$ cat src/rtl/truth_table_sweeper.sv
// Truth-table sweeper for a 3-input combinational gate.
//
// After a start request the block drives {in1,in2,in3} through rows 000..111 in
// ascending order. Each row is held for SETTLE_CYCLES clocks. On the last cycle of
// each row the gate output is sampled into observed[7-row]. Once row 7 has been
// captured, the block compares the captured table against TT and pulses done.
//
// Ports:
//   clk          system clock, rising edge
//   rst_n        asynchronous active-low reset
//   start_i      single-cycle sweep request; ignored while busy or in the done cycle
//   dut_out_i    output of the gate under test (combinational in in1..in3)
//   in1_o        gate input, row index bit 2
//   in2_o        gate input, row index bit 1
//   in3_o        gate input, row index bit 0
//   busy_o       high while a sweep is in progress
//   done_o       one-cycle pulse when a sweep completes
//   pass_o       observed == TT; valid from done until the next accepted start
//   observed_o   captured table, MSB-first (row i in bit 7-i)
//   fail_mask_o  observed ^ TT; a set bit marks a mismatching row
module truth_table_sweeper #(
  parameter logic [7:0]  TT            = 8'hCD,
  parameter int unsigned SETTLE_CYCLES = 4,
  parameter int unsigned CNT_W         = 8
) (
  input  logic       clk,
  input  logic       rst_n,
  input  logic       start_i,
  input  logic       dut_out_i,
  output logic       in1_o,
  output logic       in2_o,
  output logic       in3_o,
  output logic       busy_o,
  output logic       done_o,
  output logic       pass_o,
  output logic [7:0] observed_o,
  output logic [7:0] fail_mask_o
);

  // Parameter sanity checks at elaboration time.
  if (SETTLE_CYCLES < 1) begin : g_bad_settle
    $error("truth_table_sweeper: SETTLE_CYCLES must be at least 1");
  end

  if (CNT_W == 0 || (CNT_W < 32 && (32'd1 << CNT_W) <= SETTLE_CYCLES)) begin : g_bad_cnt_w
    $error("truth_table_sweeper: CNT_W too narrow for SETTLE_CYCLES");
  end

  localparam logic [CNT_W-1:0] CntLast = CNT_W'(SETTLE_CYCLES - 1);

  typedef enum logic [1:0] {
    StIdle,
    StRun,
    StDone
  } state_e;

  state_e           state_q, state_d;
  logic [2:0]       row_q, row_d;
  logic [CNT_W-1:0] cnt_q, cnt_d;
  logic [2:0]       in_q, in_d;
  logic             busy_q, busy_d;
  logic             done_q, done_d;
  logic             pass_q, pass_d;
  logic [7:0]       obs_q, obs_d;
  logic [7:0]       mask_q, mask_d;

  // Table as it would look after capturing the current row this cycle.
  logic [7:0] obs_cap;

  always_comb begin
    obs_cap = obs_q;
    obs_cap[3'd7 - row_q] = dut_out_i;
  end

  always_comb begin
    state_d = state_q;
    row_d   = row_q;
    cnt_d   = cnt_q;
    in_d    = in_q;
    busy_d  = busy_q;
    done_d  = 1'b0;
    pass_d  = pass_q;
    obs_d   = obs_q;
    mask_d  = mask_q;

    unique case (state_q)
      StIdle: begin
        in_d   = 3'b000;
        busy_d = 1'b0;
        if (start_i) begin
          state_d = StRun;
          busy_d  = 1'b1;
          row_d   = 3'd0;
          cnt_d   = '0;
          in_d    = 3'b000;
          obs_d   = 8'h00;
          mask_d  = 8'h00;
          pass_d  = 1'b0;
        end
      end

      StRun: begin
        busy_d = 1'b1;
        if (cnt_q == CntLast) begin
          cnt_d = '0;
          obs_d = obs_cap;
          if (row_q == 3'd7) begin
            // Final row: results include the row-7 sample taken on this edge.
            state_d = StDone;
            busy_d  = 1'b0;
            done_d  = 1'b1;
            in_d    = 3'b000;
            mask_d  = obs_cap ^ TT;
            pass_d  = (obs_cap == TT);
          end else begin
            row_d = row_q + 3'd1;
            in_d  = row_q + 3'd1;
          end
        end else begin
          cnt_d = cnt_q + 1'b1;
        end
      end

      StDone: begin
        in_d    = 3'b000;
        busy_d  = 1'b0;
        state_d = StIdle;
      end

      default: begin
        state_d = StIdle;
        in_d    = 3'b000;
        busy_d  = 1'b0;
      end
    endcase
  end

  always_ff @(posedge clk or negedge rst_n) begin
    if (!rst_n) begin
      state_q <= StIdle;
      row_q   <= 3'd0;
      cnt_q   <= '0;
      in_q    <= 3'b000;
      busy_q  <= 1'b0;
      done_q  <= 1'b0;
      pass_q  <= 1'b0;
      obs_q   <= 8'h00;
      mask_q  <= 8'h00;
    end else begin
      state_q <= state_d;
      row_q   <= row_d;
      cnt_q   <= cnt_d;
      in_q    <= in_d;
      busy_q  <= busy_d;
      done_q  <= done_d;
      pass_q  <= pass_d;
      obs_q   <= obs_d;
      mask_q  <= mask_d;
    end
  end

  assign in1_o       = in_q[2];
  assign in2_o       = in_q[1];
  assign in3_o       = in_q[0];
  assign busy_o      = busy_q;
  assign done_o      = done_q;
  assign pass_o      = pass_q;
  assign observed_o  = obs_q;
  assign fail_mask_o = mask_q;

endmodule

$ cat config.mk
export PLATFORM = asap7
export DESIGN_NAME = truth_table_sweeper
export DESIGN_NICKNAME = d
export VERILOG_FILES = /design/src/rtl/truth_table_sweeper.sv
export SDC_FILE = /design/constraint.sdc
export NUM_CORES = 1
export LEC_CHECK = 0
export BUFFER_PORTS_ARGS = -buffer_cell BUFx2_ASAP7_75t_R
export CORE_AREA = 1 1 8.4 8.6
export CORNER = BC
export CTS_BUF_LIST = BUFx8_ASAP7_75t_R
export DETAILED_ROUTE_END_ITERATION = 10
export DIE_AREA = 0 0 9.4 9.6
export PLACE_DENSITY = 0.76
export SYNTH_ARGS = -nofsm -noshare
export SYNTH_HDL_FRONTEND = slang
export SYNTH_SLANG_ARGS = --single-unit
export TNS_END_PERCENT = 30
$ cat constraint.sdc
# times in ps, capacitances in fF
create_clock -name clk -period 257 [get_ports clk]
set_clock_uncertainty 10 [all_clocks]
set_input_delay 25.7 -clock clk [delete_from_list [all_inputs] [get_ports clk]]
set_output_delay 25.7 -clock clk [all_outputs]
set_load 5 [all_outputs]
* Word level (Yosys, flattened, before mapping)
Cells that the tools add are included.
Word-level totals: bits of input ports 4, latch bits 0, output and inout bits 22, bits in writable memories 0, register bits after elaboration 35, word-level logic and storage cells 64, memories 0, memory bits (read-only) 0
Operators by class: add/sub/neg operators 3, bitwise logic cells 1, $lt $le $gt $ge 2, eq/ne operators 8, $mul 0, shift-type cells 0, reduce and logical (&&, ||, !) cells 8, divide/modulo/power cells 0, muxes and demuxes 33
Operators by type and width (number):
- 8-bit one-hot mux with 2 select lines | 3
- 8-bit two-way mux | 5
- 3-bit two-way mux | 6
- 1-bit two-way mux | 10
- 8-bit by 1-bit adder with 8-bit output (second input constant) | 1
- 8-bit bitwise mux | 1
- 8-bit by 2-bit == test with 1-bit output (second input constant) | 1
- 8-bit == test (second input constant) | 1
- 2-bit != test (second input constant) | 4
- 4-bit AND reduction | 2
- 2-bit two-way mux | 3
- 3-bit one-hot mux with 2 select lines | 1
- 3-bit AND reduction | 2
- 5-bit inverter | 1
- 3-bit by 4-bit < comparator with 1-bit output (second input constant) | 1
- 1-bit one-hot mux with 2 select lines | 2
- 2-bit one-hot mux with 2 select lines | 1
- 3-bit by 1-bit adder with 3-bit output (second input constant) | 1
- 1-bit demux with 3-bit select | 1
- 3-bit == test (second input constant) | 1
- 3-bit by 1-bit >= comparator with 1-bit output (second input constant) | 1
- 3-bit subtractor (first input constant) | 1
- 2-bit by 1-bit == test with 1-bit output (second input constant) | 1
- 2-bit logical NOT | 1
- 3 further kinds | 3

* Depth between registers and ports, before layout
Gate-level depths: netlist (run 1).
word-level depth 10, depth in mapped cells 7, mapped depth without buffers 5

* Worst setup path before layout (run 1)
Ideal clock, no wire load.
path type flip-flop to flip-flop, from register cnt_q[1], to register in_q[1], cell stages (with the launch flop) 7, period minus slack after synthesis 216.7 ps, data arrival time 191.6 ps, library setup time 15.1 ps, slack 40.3 ps, path buffers 1, required time 231.9 ps, cell sequence DFFASRHQNx1 -> OR2x6 -> OR4x2 -> AO21x2 -> BUFx6f -> OR4x1 -> NAND2x1
Between the ends: cells in the longest elaborated chain, start to end 2
Ends and longest elaborated chain:
- start, declared | RTL line 59 | logic [CNT_W-1:0] cnt_q, cnt_d;
- start signal, assigned | RTL line 152 | cnt_q <= cnt_d;
- 8-bit by 2-bit == test with 1-bit output | RTL line 104 | if (cnt_q == CntLast) begin
- 2-bit != test (no line)
- end signal, assigned | RTL line 153 | in_q <= in_d;
- end, declared | RTL line 60 | logic [2:0] in_q, in_d;
Every way passes these cells. A chain may end at the register's enable or synchronous reset.

* Final worst setup path (run 1)
from register cnt_q[1], to register row_q[1]
Between the ends: cells in the longest elaborated chain, start to end 3
Ends and longest elaborated chain:
- 8-bit by 2-bit == test with 1-bit output | RTL line 104
- 2-bit != test (no line)
- 4-bit AND reduction (no line)
- end signal, assigned | RTL line 151 | row_q <= row_d;
- end, declared | RTL line 58 | logic [2:0] row_q, row_d;
Every way passes these cells.

==> impl_metrics.tcl, run 1 <==
set metrics [dict create \
    hold_buffers 0 \
    setup_violations 0 \
    synth-seq-cells 35 \
    dr.pass1.iters 3 \
    clock_tree.buffer_depth 2 \
    leakagePower_nw 16.9 \
    worst_ep_arrival_time_ps 236 \
    cts_resized 0 \
    worstPathRequired_ps 269 \
    grt_pass1_vias 1897 \
    final_nets 276 \
    yosys.area.top_type_share_pct 45.7 \
    yosys_warnings 1 \
    final_layout_size_suffix_gt1_share_pct 26.6 \
    hpwl_um 383 \
    viasPerCell 6.62 \
    synthDistinctLibCells 30 \
    dp.cells 319 \
    final.fill_count 318 \
    path_buf_inv 0 \
    setup.worst_path.start "cnt_q[1]" \
    worst_slew_pin_slew_ps 118 \
    powerDensity_mw_per_mm2 31000 \
    areaGrowthSynthToFinish_pct 18.3 \
    die_y_um 9.60 \
    finalWorstSetupSlack_ps 33.4 \
    maxCapViolCount 0 \
    ys_seq_area_share_pct 45.7 \
    seq_area_um2 13.3 \
    syn_inst 212 \
    async_flop_share_pct 100 \
    violations "negative hold slack" \
    rsz0062_at_grt "no" \
    io_buffer_count 25 \
    multi_input_area_um2 13.4 \
    finalHoldViolCount 2 \
    cp_max_fo 11 \
    post-cts-setup-buffers 0 \
    avgSynthCellArea_um2 0.137 \
    synth_top_cells_by_area "DFFASRHQNx1 (46%), AO21x1 (6.0%), NAND2x1 (5.1%)" \
    timing.final.crit_share_pct 87.0 \
    whs_ps -1.28 \
    final_cells 325 \
    cts_tree "built" \
    cp_slowest_stage_delay_ps 56 \
    grt_max_degree 36 \
    rrSetupSlack_ps 33 \
    wl_per_cell_um 1.66 \
    num_rows 27 \
    start_kind "register" \
    drc_errors 0 \
    clk_pin_slew_ps 11 \
    r2r-start "cnt_q[1]" \
    synth_flop_cell "DFFASRHQNx1" \
    synth_area_um2 29.0 \
    status "finished with violations" \
    fin_setup_tns_ps 0 \
    cts_inserted_buffers 5 \
    cts.sinks 35 \
    coreArea_um2 53.5 \
    antenna_left 0 \
    synth_top_cell_by_area "DFFASRHQNx1" \
    dieArea_um2 90.2 \
    drt_iter0_drc 45 \
    fin_crit_ps 224 \
    grt-ovfl-total 0 \
    root_buffer "BUFx8" \
    fmaxAchievable_mhz 4470 \
    end_kind "register" \
    critical-path-top-delay-family "simple AND/OR/NAND/NOR gates" \
    cpMaxStageDelayCell "DFFASRHQNx1" \
    clk_latency_ps 36 \
    layout_common_cells "DFFASRHQNx1 (35), TIEHIx1 (35), INVx1 (30)" \
    track_usage_pct 7.88 \
    vdd_ir_drop_max_mv 6.19 \
    slew-limit-headroom_pct 63.1 \
    wl_um 541 \
    initial_core_util_pct 54.2 \
    htreeDepth 2 \
    worstPathCellList "OR2x6, OR4x2, AO21x2, OR4x1, NAND2x1" \
    die_w_um 9.40 \
    grt_pass1_wl_um 905 \
    hold_path_class "primary input to asynchronous set/reset pin" \
    num_io_pins 26 \
    place_ws_ps 35.9 \
    slew_viol_final 0 \
    gp_congestion 0.520 \
    num_vias 2152 \
    setup.worst_path.class "register to register" \
    insertedDiodeCount 0 \
]
## cells by family after synthesis
kind of cell	after synthesis	share of synthesized area (%)
AO/OA/AOI/OAI	60	22.4
other	1	0.151
AND/OR/NAND/NOR	73	23.0
XOR/XNOR	1	0.552
buffers and inverters	42	8.18
flip-flops	35	45.7
## worst paths after layout
kind	depth (start not counted)	to
max in group asynchronous	1	observed_o[5]
worst min register to register	1	fail_mask_o[2]
worst max-delay path	5	row_q[1]
worst max register to register	5	row_q[1]
worst min-delay path	1	cnt_q[0]
min in group clk	2	observed_o[0]
## synth_stat cells (2+ instances only)
library cell,instances
NOR2x1,10
AND2x2,10
OA21x2,14
OR4x1,3
AND4x1,5
BUFx6f,2
AND3x1,10
AO32x1,6
OR2x2,4
OR3x1,10
OAI22x1,4
BUFx2,10
NAND2x1,17
AO21x1,20
INVx1,29
OAI21x1,10
DFFASRHQNx1,35
## metal layers
layer	up-vias	GRT usage, %	part of all wire, %	routed length, um
M1	801	-	-	-
M2	1203	18.4	40	214
M3	130	15.1	47	256
M4	18	2.65	10	54
M5	0	2.48	2.8	15
M6	0	0	0	0
M7	-	0	0	0
## layout make-up
type | count | area share, %
Multi-Input combinational cell | 134 | 38.9
Sequential cell | 35 | 38.6
Timing Repair Buffer | 32 | 7.09
Tap cell | 54 | 4.58
Tie cell | 35 | 4.46
Inverter | 29 | 3.69
Clock buffer | 5 | 2.55
Clock inverter | 1 | 0.127
## per-stage QoR
step | instance area, um2 | total power, mW | hold slack, ps | utilization, %
finish | 34.4 | 1.06 | -1.28 | 64.2
global route | 34.4 | 1.10 | 3.69 | 64.2
CTS | 34.4 | 1.06 | 2.07 | 64.2
detailed placement | 33.4 | 0.907 | 28.9 | 62.4
global placement | 33.4 | 0.903 | 29.0 | 62.4
floorplan | 30.5 | 0.823 | -1.20 | -
## registers in the layout, summed over array words and instances, names as in the netlist
register / flops
observed_o: 8
pass_o: 1
fail_mask_o: 8
busy_o: 1
cnt_q: 8
row_q: 3
in_q: 3
state_q: 2
done_o: 1
## worst reg2reg max path: stages (launching register included)
cell         delay [ps]
DFFASRHQNx1          56
OR2x6                26
OR4x2                37
AO21x2               33
OR4x1                36
NAND2x1              13
## where the power goes
group          internal (mW)  total [mW]  switching [mW]  leakage [nW]
clock                 0.0890       0.157          0.0684         0.777
sequential             0.291       0.371          0.0802          3.88
combinational          0.233       0.535           0.302          12.3
Note: power is estimated with default switching activity, not from simulation.
==> run 2: changes to the inputs <==
- clock period: 257 -> 245 ps (I/O delays scaled with it)
==> run 2 against run 1 <==
Effect of this change:
- the flow now finishes without violations
- flip-flop and latch count stayed put
- register-to-register slack got worse by 15 ps
- first-iteration DRC count fell by 20%
- utilization up 1.4 points
- via count down 0.46%
- power grew 8.5%
- combinational power is 6.7% higher
- clock power is 29% higher
- worst hold slack better by 3.7 ps
- clock-buffer cell count up 2
- critical path type unchanged
- largest cell class unchanged
==> impl_metrics.tcl, run 2 (synthesis results as in run 1) <==
set metrics [dict create \
    status "finished clean" \
    drc_errors 0 \
    track_usage_pct 7.85 \
    final_cells 332 \
    worst_ep_arrival_time_ps 239 \
    start_kind "register" \
    slew-limit-headroom_pct 65.2 \
    placed_area_um2 33.8 \
    final.fill_count 276 \
    fin_crit_ps 227 \
    design_area_um2 35.1 \
    wl_m2_um 211 \
    leakagePower_nw 17.7 \
    final_layout_size_suffix_gt1_share_pct 28.4 \
    timing.final.crit_share_pct 92.5 \
    clk_latency_ps 36 \
    drt_iter0_drc 36 \
    slew_viol_final 0 \
    rr_endpoint "fail_mask_o[5]" \
    initial_core_util_pct 54.2 \
    ff2ff_path_depth 5 \
    root_buffer "BUFx8" \
    cts_tree "built" \
    setup.worst_path.class "register to register" \
    vdd_ir_drop_max_mv 6.00 \
    rrSetupSlack_ps 18 \
    grt_pass1_wl_um 899 \
    hpwl_um 392 \
    setup_violations 0 \
    maxCapViolCount 0 \
    r2r-start "cnt_q[0]" \
    hold_path_class "primary input to register" \
    worstPathRequired_ps 257 \
    die_y_um 9.60 \
    wl_per_cell_um 1.61 \
    grt_max_degree 36 \
    layout_common_cells "DFFASRHQNx1 (35), TIEHIx1 (35), INVx1 (30)" \
    grt-ovfl-total 0 \
    fmaxAchievable_mhz 4410 \
    hold_buffers 1 \
    fin_setup_tns_ps 0 \
    num_vias 2142 \
    post-cts-setup-buffers 0 \
    clk_pin_slew_ps 11 \
    cts.sinks 35 \
    die_w_um 9.40 \
    coreArea_um2 53.5 \
    gp_congestion 0.526 \
    cp_max_fo 12 \
    wl_um 534 \
    dr_wl_m3_um 253 \
    final_nets 281 \
    rsz0062_at_grt "no" \
    num_rows 27 \
    end_kind "register" \
    clock_tree.buffer_depth 2 \
    finalHoldViolCount 0 \
    dieArea_um2 90.2 \
    grt_pass1_vias 1919 \
    cts_resized 0 \
    dp.cells 323 \
    htreeDepth 2 \
    cts_inserted_buffers 5 \
    viasPerCell 6.45 \
    setup.worst_path.start "cnt_q[0]" \
    crit_end "fail_mask_o[5]" \
    antenna_left 0 \
    num_io_pins 26 \
    multi_input_area_um2 13.4 \
    dr.pass1.iters 2 \
    areaGrowthSynthToFinish_pct 20.9 \
    seq_area_um2 13.3 \
    io_buffer_count 25 \
    routed-wl-m4_um 53 \
    powerDensity_mw_per_mm2 32800 \
    worst_slew_pin_slew_ps 111 \
    insertedDiodeCount 0 \
]
run 2: cell count changes in the layout (fill, tap and decap cells not counted), sizes merged:
cell	before	now
BUF	37	44
run 2: per-stage QoR:
stage,utilization (%),setup slack (ps),hold slack (ps),power (mW)
3_5_place_dp,63.1,23.5,29.9,0.951
6_report,65.6,18.3,2.39,1.15
5_1_grt,65.6,14.3,2.46,1.19
3_3_place_gp,63.1,25.4,29.0,0.948
4_1_cts,65.6,21.4,1.58,1.15
2_1_floorplan,-,28.3,-2.40,0.864
run 2: worst min-delay path by stage:
| stage | start | endpoint | slack [ps] | cells past startpoint |
|---|---|---|---|---|
| final | dut_out_i | observed_o[0] | 2 | 2 |
| after detailed placement | fail_mask_o[2] | fail_mask_o[2] | 30 | 1 |
| after global placement | fail_mask_o[7] | fail_mask_o[7] | 29 | 1 |
| after global routing | dut_out_i | observed_o[0] | 2 | 2 |
| after floorplan | rst_n | busy_o | -2 | 0 |
| after CTS | dut_out_i | observed_o[0] | 2 | 2 |
run 2: critical path, cell delays in order (launching register included):
cell and delay, ps:
DFFASRHQNx1 62, NOR2x1 21, AND4x1 38, OA21x2 35
OA21x2 27, OA21x2 18
run 2: area by class of cell:
type | count | area share, %
timing repair buffer | 37 | 8.14
clock buffer | 7 | 3.49
clock inverter | 1 | 0.125
multi-input combinational | 134 | 38.0
tap | 54 | 4.48
sequential | 35 | 37.8
inverter | 29 | 3.61
tie | 35 | 4.36
run 2: power by group:
part           internal (mW)  switching (mW)
registers              0.303          0.0766
logic                  0.250           0.321
clock network          0.130          0.0732
run 2: metal layers:
metal  vias up  GRT usage, %  share of wire (%)
M1         813             -                  -
M2        1180          18.6                 40
M3         132          14.7                 47
M4          17          2.83                9.9
M5           0          2.29                2.8
M6           0             0                  0
M7           -             0                  0
